### src/rtl/half_adder_pkg.sv
// Shared constants and lane result type for the half_adder slice.
package half_adder_pkg;

    localparam int HA_WIDTH = 1;
    localparam int HA_CNT_W = 8;

    typedef struct packed {
        logic sum;
        logic carry;
    } lane_res_t;

endpackage

### src/rtl/half_adder_cell.sv
// One combinational half-adder lane.
module half_adder_cell (
    input  logic a_in,
    input  logic b_in,
    output logic sum_o,
    output logic carry_o
);
    assign sum_o   = a_in ^ b_in;
    assign carry_o = a_in & b_in;
endmodule

### src/rtl/half_adder.sv
// Registered multi-lane half adder, one cycle latency, no backpressure.
// Optional saturating carry-event counter under HALF_ADDER_CARRY_CNT_EN.
module half_adder
    import half_adder_pkg::*;
#(
    parameter int WIDTH = HA_WIDTH,
    parameter int CNT_W = HA_CNT_W
) (
    input  logic             clk_in,
    input  logic             rst_n_in,
    input  logic             valid_in,
    input  logic [WIDTH-1:0] a_in,
    input  logic [WIDTH-1:0] b_in,
    output logic             valid_o,
    output logic [WIDTH-1:0] sum_o,
`ifdef HALF_ADDER_CARRY_CNT_EN
    output logic [CNT_W-1:0] carry_cnt_o,
`endif
    output logic [WIDTH-1:0] carry_o
);

    lane_res_t [WIDTH-1:0] lane;
    logic      [WIDTH-1:0] lane_sum;
    logic      [WIDTH-1:0] lane_carry;

    for (genvar i = 0; i < WIDTH; i++) begin : g_lane
        half_adder_cell u_cell (
            .a_in    (a_in[i]),
            .b_in    (b_in[i]),
            .sum_o   (lane[i].sum),
            .carry_o (lane[i].carry)
        );
        assign lane_sum[i]   = lane[i].sum;
        assign lane_carry[i] = lane[i].carry;
    end

    logic             valid_q, valid_d;
    logic [WIDTH-1:0] sum_q, sum_d;
    logic [WIDTH-1:0] carry_q, carry_d;

    // Results hold while no valid operand arrives.
    always_comb begin
        valid_d = valid_in;
        sum_d   = sum_q;
        carry_d = carry_q;
        if (valid_in) begin
            sum_d   = lane_sum;
            carry_d = lane_carry;
        end
    end

    always_ff @(posedge clk_in) begin
        if (!rst_n_in) begin
            valid_q <= 1'b0;
            sum_q   <= '0;
            carry_q <= '0;
        end else begin
            valid_q <= valid_d;
            sum_q   <= sum_d;
            carry_q <= carry_d;
        end
    end

    assign valid_o = valid_q;
    assign sum_o   = sum_q;
    assign carry_o = carry_q;

`ifdef HALF_ADDER_CARRY_CNT_EN
    logic [CNT_W-1:0] cnt_q, cnt_d;

    // Saturates at all-ones instead of wrapping.
    always_comb begin
        cnt_d = cnt_q;
        if (valid_in && (|lane_carry) && (cnt_q != {CNT_W{1'b1}}))
            cnt_d = cnt_q + CNT_W'(1);
    end

    always_ff @(posedge clk_in) begin
        if (!rst_n_in) cnt_q <= '0;
        else           cnt_q <= cnt_d;
    end

    assign carry_cnt_o = cnt_q;
`endif

endmodule

### config.mk
export PLATFORM = ihp-sg13g2
export DESIGN_NAME = half_adder
export DESIGN_NICKNAME = d
export VERILOG_FILES = /design/src/rtl/half_adder_pkg.sv /design/src/rtl/half_adder_cell.sv /design/src/rtl/half_adder.sv
export SDC_FILE = /design/constraint.sdc
export NUM_CORES = 1
export LEC_CHECK = 0
export ABC_CLOCK_PERIOD_IN_PS = 800
export BUFFER_PORTS_ARGS = -buffer_cell sg13g2_buf_1
export CAP_MARGIN = 25
export CORE_AREA = 24 24 87 90
export DETAILED_ROUTE_END_ITERATION = 12
export DIE_AREA = 0 0 111 114
export PLACE_DENSITY = 0.3
export SLEW_MARGIN = 15
export SYNTH_ARGS = -nofsm -noshare
export SYNTH_HDL_FRONTEND = slang
export SYNTH_SLANG_ARGS = --single-unit
### constraint.sdc
create_clock -name clk_in -period 0.8 [get_ports clk_in]
set_input_delay 0.24 -clock clk_in [delete_from_list [all_inputs] [get_ports clk_in]]
set_output_delay 0.24 -clock clk_in [all_outputs]
set_load 0.02 [all_outputs]
* Word-level counts from Yosys, hierarchy flattened *
Index checks and enable logic that the tools add are counted.

word-level totals
  memory bits (read-only) = 0
  bits in writable memories = 0
  memories = 0
  flip-flop bits (word level) = 3
  word-level logic and storage cells = 5
  bits of input ports = 5
  latch bits = 0

cells by class
  shift operators = 0
  divide/modulo/power cells = 0
  multiply operators = 0
  bitwise operators = 2
  muxes and demuxes = 0
  add/sub/neg operators = 0
  equality and inequality tests = 0
  reduce and logical (&&, ||, !) cells = 0
  $lt $le $gt $ge = 0

operator list
  cell         count
  $and 1x1->1  1
  $xor 1x1->1  1

* Logic depth before layout (Yosys ltp) *
Gate-level depths: netlist (run 1).

  depth after elaboration = 1
  gate-level depth with buffers = 2
  depth with buffers taken out = 2

* Cells and area by module *
From an unflattened synthesis (run 1), not the netlist that was laid out.

second synthesis, totals
  cells, all modules = 11
  area total of the unflattened synthesis = 241.3 um^2

by module, submodules not included
  module           instances  area an instance (um^2)  cells an instance  seq. area each (um^2)
  half_adder       1          217.7                    9                  147.0
  half_adder_cell  1          23.6                     2                  0.0

* Least setup slack after synthesis (run 1) *
Ideal clock, no wire load.

  kind = input-to-reg
  start point = input b_in
  end point = register sum_q, in the netlist sum_o
  data arrival time = 0.377 ns
  required time = 0.677 ns
  cell stages on the path = 2
  setup slack = 0.299 ns
  buffers on the path = 0
  cell sequence = xnor2_1 a21oi_1

between the ends
  cells in the longest elaborated chain, start to end = 1

RTL lines
  element               line                  RTL
  from (decl)           half_adder.sv:13      input logic [WIDTH-1:0] b_in,
  $xor 1x1->1           half_adder_cell.sv:8  assign sum_o = a_in ^ b_in;
  to (signal assigned)  half_adder.sv:59      sum_q <= sum_d;
  to (decl)             half_adder.sv:38      logic [WIDTH-1:0] sum_q, sum_d;

Every way passes these cells.
A chain may end at the register's enable or synchronous reset.

* Final worst setup path (run 1) *
  start point = register sum_q, in the netlist sum_o
  end point = output sum_o

RTL lines
  element    line              RTL
  to (decl)  half_adder.sv:15  output logic [WIDTH-1:0] sum_o,

No word-level cell between the ends.

==> impl_metrics.env, run 1 <==
export IMPL_worstPathArrival_ns=0.46
export IMPL_cts_resized=0
export IMPL_num_rows=16
export IMPL_grt_pass1_vias=133
export IMPL_drv_fanout=0
export IMPL_final_cell_mix="buf_1, dfrbpq_1, tiehi, buf_2"
export IMPL_metal2_length_um=206
export IMPL_ys_seq_elements=3
export IMPL_fp_dieH_um=114
export IMPL_setup_tns_final_ns=0
export IMPL_critPathSlowestCell="dfrbpq_1"
export IMPL_path_clk_slew_ns=0.03
export IMPL_drive_above_1_share=0.120
export IMPL_startpoint_type="flip-flop"
export IMPL_synth_area_per_cell_um2=19.1
export IMPL_firstDrtPassIters=1
export IMPL_core_area_mm2=0.00380
export IMPL_wl_um=595
export IMPL_path_max_fanout=2
export IMPL_io_buffers=7
export IMPL_drt_iter0_drc=0
export IMPL_layout_cells_most_common="buf_1"
export IMPL_final_area_um2=327
export IMPL_track_usage=0.00846
export IMPL_ant_nets=0
export IMPL_grt_most_used_layer="Metal3"
export IMPL_hold_viol=0
export IMPL_finalCriticalPeriod_ns=0.699
export IMPL_drc=0
export IMPL_crit_buf_inv=1
export IMPL_grt_pass1_wl_um=914
export IMPL_num_vias=111
export IMPL_num_io_pins=8
export IMPL_cts_hold_buf=0
export IMPL_dpl_cell_area_um2=294
export IMPL_wl_metal3_um=389
export IMPL_diodes=0
export IMPL_metal4_usage=0
export IMPL_fin_nets=31
export IMPL_dieArea_mm2=0.0127
export IMPL_grt_overflow=0
export IMPL_worstHoldPathType="in -> reg"
export IMPL_vias_per_cell=4.44
export IMPL_status="finished clean"
export IMPL_clock_path_buffers=2
export IMPL_grt_use_metal2=0.0154
export IMPL_start_util=0.0601
export IMPL_instances_no_fill=25
export IMPL_yosysSeqAreaShare=0.643
export IMPL_die_w_um=111
export IMPL_worstSetupPathType="reg -> out"
export IMPL_cts_num_sinks=3
export IMPL_maxSlewViolCount=0
export IMPL_preCtsSetupSlack_ns=0.178
export IMPL_clk_latency_ns=0.14
export IMPL_numCtsBuffers=3
export IMPL_syn_to_final_growth_pct=42.9
export IMPL_p_per_area_mw_per_mm2=1120
export IMPL_tapCellCount=0
export IMPL_cp_end_kind="output pin"
export IMPL_wire_per_inst_um=23.8
export IMPL_finalWorstSetupSlack_ns=0.101
export IMPL_ys_types=9
export IMPL_wl_metal4_um=0
export IMPL_holdWs_ns=0.279
export IMPL_skew_ns=0
export IMPL_cts_tree="done"
export IMPL_period_share=0.873
export IMPL_gp_congestion=0.489
export IMPL_maxCapViolCount=0
export IMPL_tightest_slew_ns=0.114
export IMPL_setup_viol=0
export IMPL_postLayoutCoreUtil=0.0859
export IMPL_ir_drop_uv=1330
export IMPL_cp_data_required_time_ns=0.56
export IMPL_slew_headroom=0.954
export IMPL_grt_max_degree=6
export IMPL_cts_setup_buffers=0
export IMPL_clk_root_buffer_cell="buf_2"
export IMPL_fmax_mhz=1430
export IMPL_use_metal3=0.0179
export IMPL_cp_top_family="flip-flops"
export IMPL_syn_inst=12
export IMPL_rsz0062_at_grt="no"
export IMPL_synth_area_um2=229
export IMPL_yosysWarnings=1
export IMPL_p_leak_nw=214
export IMPL_totalPowerFinal_uw=367
export IMPL_antenna_found_initial=0
export IMPL_cp_slowest_stage_delay_ns=0.19
export IMPL_fill_cells=309
export IMPL_dp_cells=21
export IMPL_critical_path_cell_chain="buf_1"
export IMPL_cts_max_level=1
==> cell families (layout without fill, tap and decap cells) <==
logic type,count (synthesis),after routing,synth area share
flops,3,3,0.643
compound gates,3,3,0.119
simple gates,3,3,0.119
buf+inv,1,12,0.0238
xor+xnor,1,1,0.0635
other cells,1,3,0.0317
==> worst paths after layout <==
path	depth (start not counted)	slack, ns	startpoint	end
worst min register to register	2	0.30	carry_o$_SDFFE_PN0P_	carry_o$_SDFFE_PN0P_
worst max register to register	2	0.36	sum_o$_SDFFE_PN0P_	sum_o$_SDFFE_PN0P_
worst min-delay path	3	0.28	rst_n_in	carry_o$_SDFFE_PN0P_
worst max-delay path	1	0.10	sum_o$_SDFFE_PN0P_	sum_o
==> cells in the mapped netlist <==
cell	number	area [um2]
xnor2_1	1	14.5
tiehi	1	7.26
nand2b_1	1	9.07
and2_1	1	9.07
dfrbpq_1	3	147
inv_1	1	5.44
nand3_1	1	9.07
a21oi_1	2	18.1
o21ai_1	1	9.07
==> cell type report <==
type                            instances  area (um2)  share of cell area
Sequential cell                         3         147               0.450
Tie cell                                3        21.8              0.0667
Inverter                                1        5.44              0.0167
Timing Repair Buffer                    7        50.8               0.156
Clock buffer                            3        27.2              0.0833
Multi-Input combinational cell          7        68.9               0.211
Clock inverter                          1        5.44              0.0167
==> per-layer routing <==
metal   share of wire  up-vias
Metal1              -       63
Metal3           0.65        0
Metal2           0.35       48
Metal5              0        -
Metal4              0        0
==> report_power, final <==
group	switching, mW	total, mW	internal [mW]
Clock	0.0490	0.126	0.0768
Sequential	0.00210	0.214	0.212
Combinational	0.0165	0.0269	0.0104
==> sequential cells by signal, indices dropped and copies added (netlist names) <==
| signal | flops |
|---|---|
| carry_o | 1 |
| sum_o | 1 |
| valid_o | 1 |
(Power assumes the default switching activity.)
==> run 2, diff against run 1 <==
PLACE_DENSITY = not set   (was 0.3)
==> run 2 against run 1 <==
Final area is the same. Worst hold slack lost 0.013 ns. Die area is the same. Global-route usage is essentially flat. Clock power shrank 4%. Clock-buffer cell count is the same. Combinational power shrank 3%. Fmax grew 2.1%. Via count shrank 1.8%. Wire length shrank 3.5%. Total power shrank 1.5%. Critical endpoint unchanged.
==> impl_metrics.env, run 2 (synthesis gave the netlist of run 1 again) <==
export IMPL_p_per_area_mw_per_mm2=1110
export IMPL_worstPathArrival_ns=0.44
export IMPL_critical_path_cell_chain="buf_1"
export IMPL_vias_per_cell=4.36
export IMPL_hold_viol=0
export IMPL_preCtsSetupSlack_ns=0.171
export IMPL_rsz0062_at_grt="no"
export IMPL_fmax_mhz=1460
export IMPL_io_buffers=7
export IMPL_period_share=0.855
export IMPL_dieArea_mm2=0.0127
export IMPL_cts_setup_buffers=0
export IMPL_drc=0
export IMPL_slew_headroom=0.957
export IMPL_dpl_cell_area_um2=294
export IMPL_maxCapViolCount=0
export IMPL_path_max_fanout=2
export IMPL_grt_overflow=0
export IMPL_status="finished clean"
export IMPL_cp_slowest_stage_delay_ns=0.18
export IMPL_cts_max_level=1
export IMPL_start_util=0.0601
export IMPL_firstDrtPassIters=2
export IMPL_antenna_found_initial=0
export IMPL_postLayoutCoreUtil=0.0859
export IMPL_maxSlewViolCount=0
export IMPL_layout_cells_most_common="buf_1"
export IMPL_crit_buf_inv=1
export IMPL_fp_dieH_um=114
export IMPL_cp_data_required_time_ns=0.56
export IMPL_num_vias=109
export IMPL_clk_latency_ns=0.13
export IMPL_tapCellCount=0
export IMPL_finalWorstSetupSlack_ns=0.116
export IMPL_fin_nets=31
export IMPL_gp_congestion=0.506
export IMPL_cts_hold_buf=0
export IMPL_core_area_mm2=0.00380
export IMPL_drive_above_1_share=0.120
export IMPL_final_cell_mix="buf_1, dfrbpq_1, tiehi, buf_2"
export IMPL_drv_fanout=0
export IMPL_setup_tns_final_ns=0
export IMPL_die_w_um=111
export IMPL_ir_drop_uv=2330
export IMPL_cts_tree="done"
export IMPL_final_area_um2=327
export IMPL_grt_pass1_vias=135
export IMPL_skew_ns=0
export IMPL_numCtsBuffers=3
export IMPL_drt_iter0_drc=1
export IMPL_wire_per_inst_um=23.0
export IMPL_tightest_slew_ns=0.107
export IMPL_cp_end_kind="output pin"
export IMPL_cp_top_family="flip-flops"
export IMPL_clk_root_buffer_cell="buf_2"
export IMPL_num_rows=16
export IMPL_setup_viol=0
export IMPL_p_leak_nw=216
export IMPL_worstSetupPathType="reg -> out"
export IMPL_worstHoldPathType="in -> reg"
export IMPL_critPathSlowestCell="dfrbpq_1"
export IMPL_finalCriticalPeriod_ns=0.684
export IMPL_clock_path_buffers=2
export IMPL_track_usage=0.00813
export IMPL_startpoint_type="flip-flop"
export IMPL_syn_to_final_growth_pct=42.9
export IMPL_path_clk_slew_ns=0.03
export IMPL_cts_resized=0
export IMPL_wl_um=574
export IMPL_ant_nets=0
export IMPL_grt_pass1_wl_um=885
export IMPL_cts_num_sinks=3
export IMPL_diodes=0
export IMPL_grt_max_degree=6
export IMPL_num_io_pins=8
run 2: cell counts in the layout (fill, tap and decap cells not counted):
No cell type changed its count.
run 2: final cells by class:
class	instances	area, um2
Fill cell	302	3480
Sequential cell	3	147
Multi-Input combinational cell	7	68.9
Timing Repair Buffer	7	50.8
Clock buffer	3	27.2
Tie cell	3	21.8
Clock inverter	1	5.44
Inverter	1	5.44
run 2: path summary, 6_finish.rpt:
check | from | slack [ns] | end | depth (start not counted)
min | rst_n_in | 0.27 | carry_o$_SDFFE_PN0P_ | 3
min reg2reg | carry_o$_SDFFE_PN0P_ | 0.29 | carry_o$_SDFFE_PN0P_ | 2
max reg2reg | sum_o$_SDFFE_PN0P_ | 0.37 | sum_o$_SDFFE_PN0P_ | 2
max | sum_o$_SDFFE_PN0P_ | 0.12 | sum_o | 1
run 2: metal layers:
metal | share of wire | vias up | GRT usage | routed length [um]
Metal3 | 0.73 | 0 | 0.0207 | 421
Metal5 | 0 | - | 0 | 0
Metal4 | 0 | 0 | 0 | 0
Metal2 | 0.26 | 46 | 0.0100 | 152
Metal1 | - | 63 | - | -
run 2: metrics by stage:
step	instances	hold WS, ns	power [mW]
after floorplan	14	0.311	0.229
after global placement	21	0.281	0.242
after detailed placement	21	0.287	0.243
after CTS	25	0.264	0.369
after global routing	25	0.269	0.388
final	25	0.266	0.361
run 2: power breakdown:
| group | internal [mW] | total (mW) | switching (mW) |
|---|---|---|---|
| Combinational | 0.0104 | 0.0262 | 0.0157 |
| Sequential | 0.212 | 0.214 | 0.00187 |
| Clock | 0.0767 | 0.121 | 0.0445 |
==> run 3, diff against run 2 <==
CELL_PAD_IN_SITES_DETAIL_PLACEMENT = 1   (was not set)
CELL_PAD_IN_SITES_GLOBAL_PLACEMENT = 2   (was not set)
PLACE_DENSITY_LB_ADDON = 0.1   (was not set)
==> run 3 against run 2 <==
Fmax is essentially flat. Largest cell class unchanged. Combinational power is essentially flat. Clock power grew 4%. Critical path type unchanged.
==> impl_metrics.env, run 3 (synthesis gave the netlist of run 1 again) <==
export IMPL_gp_congestion=0.477
export IMPL_fmax_mhz=1460
export IMPL_grt_pass1_wl_um=928
export IMPL_drc=0
export IMPL_status="finished clean"
export IMPL_numCtsBuffers=3
export IMPL_ant_nets=0
export IMPL_track_usage=0.00879
export IMPL_hold_path_end="carry_o$_SDFFE_PN0P_"
export IMPL_drt_iter0_drc=9
export IMPL_setup_tns_final_ns=0
export IMPL_cp_data_required_time_ns=0.56
export IMPL_tightest_slew_ns=0.101
export IMPL_worstHoldPathType="in -> reg"
export IMPL_core_area_mm2=0.00380
export IMPL_path_clk_slew_ns=0.03
export IMPL_setup_viol=0
export IMPL_wl_um=594
export IMPL_r2r_end="sum_o$_SDFFE_PN0P_"
export IMPL_num_vias=103
export IMPL_preCtsSetupSlack_ns=0.159
export IMPL_maxCapViolCount=0
export IMPL_drive_above_1_share=0.120
export IMPL_antenna_found_initial=0
export IMPL_tapCellCount=0
export IMPL_worstHoldStart="rst_n_in"
export IMPL_io_buffers=7
export IMPL_grt_pass1_vias=125
export IMPL_cp_top_family="flip-flops"
export IMPL_layout_cells_most_common="buf_1"
export IMPL_grt_overflow=0
export IMPL_maxSlewViolCount=0
export IMPL_clock_path_buffers=2
export IMPL_worstPathArrival_ns=0.44
export IMPL_hold_viol=0
export IMPL_firstDrtPassIters=2
export IMPL_cts_num_sinks=3
export IMPL_p_leak_nw=214
export IMPL_startpoint_type="flip-flop"
export IMPL_ir_drop_uv=919
export IMPL_cts_max_level=1
export IMPL_r2r_cells=2
export IMPL_die_w_um=111
export IMPL_clk_root_buffer_cell="buf_2"
export IMPL_cts_hold_buf=0
export IMPL_vias_per_cell=4.12
export IMPL_start_util=0.0601
export IMPL_cts_resized=0
export IMPL_skew_ns=0
export IMPL_worstSetupPathType="reg -> out"
export IMPL_num_rows=16
export IMPL_clk_latency_ns=0.14
export IMPL_cts_setup_buffers=0
export IMPL_drv_fanout=0
export IMPL_crit_buf_inv=1
export IMPL_fp_dieH_um=114
export IMPL_cp_end_kind="output pin"
export IMPL_slew_headroom=0.960
export IMPL_r2r_start="sum_o$_SDFFE_PN0P_"
export IMPL_grt_max_degree=6
export IMPL_cp_slowest_stage_delay_ns=0.18
export IMPL_p_per_area_mw_per_mm2=1120
export IMPL_whs_path_depth=3
export IMPL_syn_to_final_growth_pct=42.9
export IMPL_reg2reg_slack_ns=0.36
export IMPL_critical_path_cell_chain="buf_1"
export IMPL_path_max_fanout=2
export IMPL_cts_tree="done"
export IMPL_period_share=0.855
export IMPL_final_cell_mix="buf_1, dfrbpq_1, tiehi, buf_2"
export IMPL_fin_nets=31
export IMPL_finalCriticalPeriod_ns=0.684
export IMPL_wire_per_inst_um=23.8
export IMPL_rsz0062_at_grt="no"
export IMPL_dieArea_mm2=0.0127
export IMPL_finalWorstSetupSlack_ns=0.116
export IMPL_diodes=0
export IMPL_critPathSlowestCell="dfrbpq_1"
export IMPL_num_io_pins=8
run 3: cell counts in the layout (fill, tap and decap cells not counted):
No cell type changed its count.
run 3: power by group:
group / internal [mW] / switching [mW]
logic: 0.0104 / 0.0161
registers: 0.212 / 0.00195
clock network: 0.0768 / 0.0488
total: 0.299 / 0.0668
run 3: layout make-up:
type / instances / area [um2]
clock buffer: 3 / 27.2
clock inverter: 1 / 5.44
fill: 306 / 3480
inverter: 1 / 5.44
multi-input combinational: 7 / 68.9
sequential: 3 / 147
tie: 3 / 21.8
timing repair buffer: 7 / 50.8
run 3: routing by layer:
| metal | wire length, um | GRT usage | vias up |
|---|---|---|---|
| Metal2 | 353 | 0.0216 | 40 |
| Metal4 | 0 | 0 | 0 |
| Metal3 | 240 | 0.0145 | 0 |
| Metal1 | - | - | 63 |
| Metal5 | 0 | 0 | - |
run 3: worst max path at each step:
| stage | from | endpoint | slack [ns] | cells past startpoint |
|---|---|---|---|---|
| 3_3_place_gp | valid_in | carry_o$_SDFFE_PN0P_ | 0.17 | 3 |
| 6_report | carry_o$_SDFFE_PN0P_ | carry_o | 0.12 | 1 |
| 5_1_grt | carry_o$_SDFFE_PN0P_ | carry_o | 0.07 | 1 |
| 3_5_place_dp | valid_in | carry_o$_SDFFE_PN0P_ | 0.16 | 3 |
| 2_1_floorplan | b_in | sum_o$_SDFFE_PN0P_ | 0.30 | 2 |
| 4_1_cts | sum_o$_SDFFE_PN0P_ | sum_o | 0.10 | 1 |
run 3: through the flow:
stage | utilization | total power, mW | hold WS [ns] | area, um2 | instances
detailed placement | 0.0773 | 0.243 | 0.289 | 294 | 21
global placement | 0.0773 | 0.244 | 0.288 | 294 | 21
CTS | 0.0859 | 0.372 | 0.265 | 327 | 25
finish | 0.0859 | 0.366 | 0.267 | 327 | 25
floorplan | - | 0.229 | 0.311 | 243 | 14
global route | 0.0859 | 0.387 | 0.271 | 327 | 25
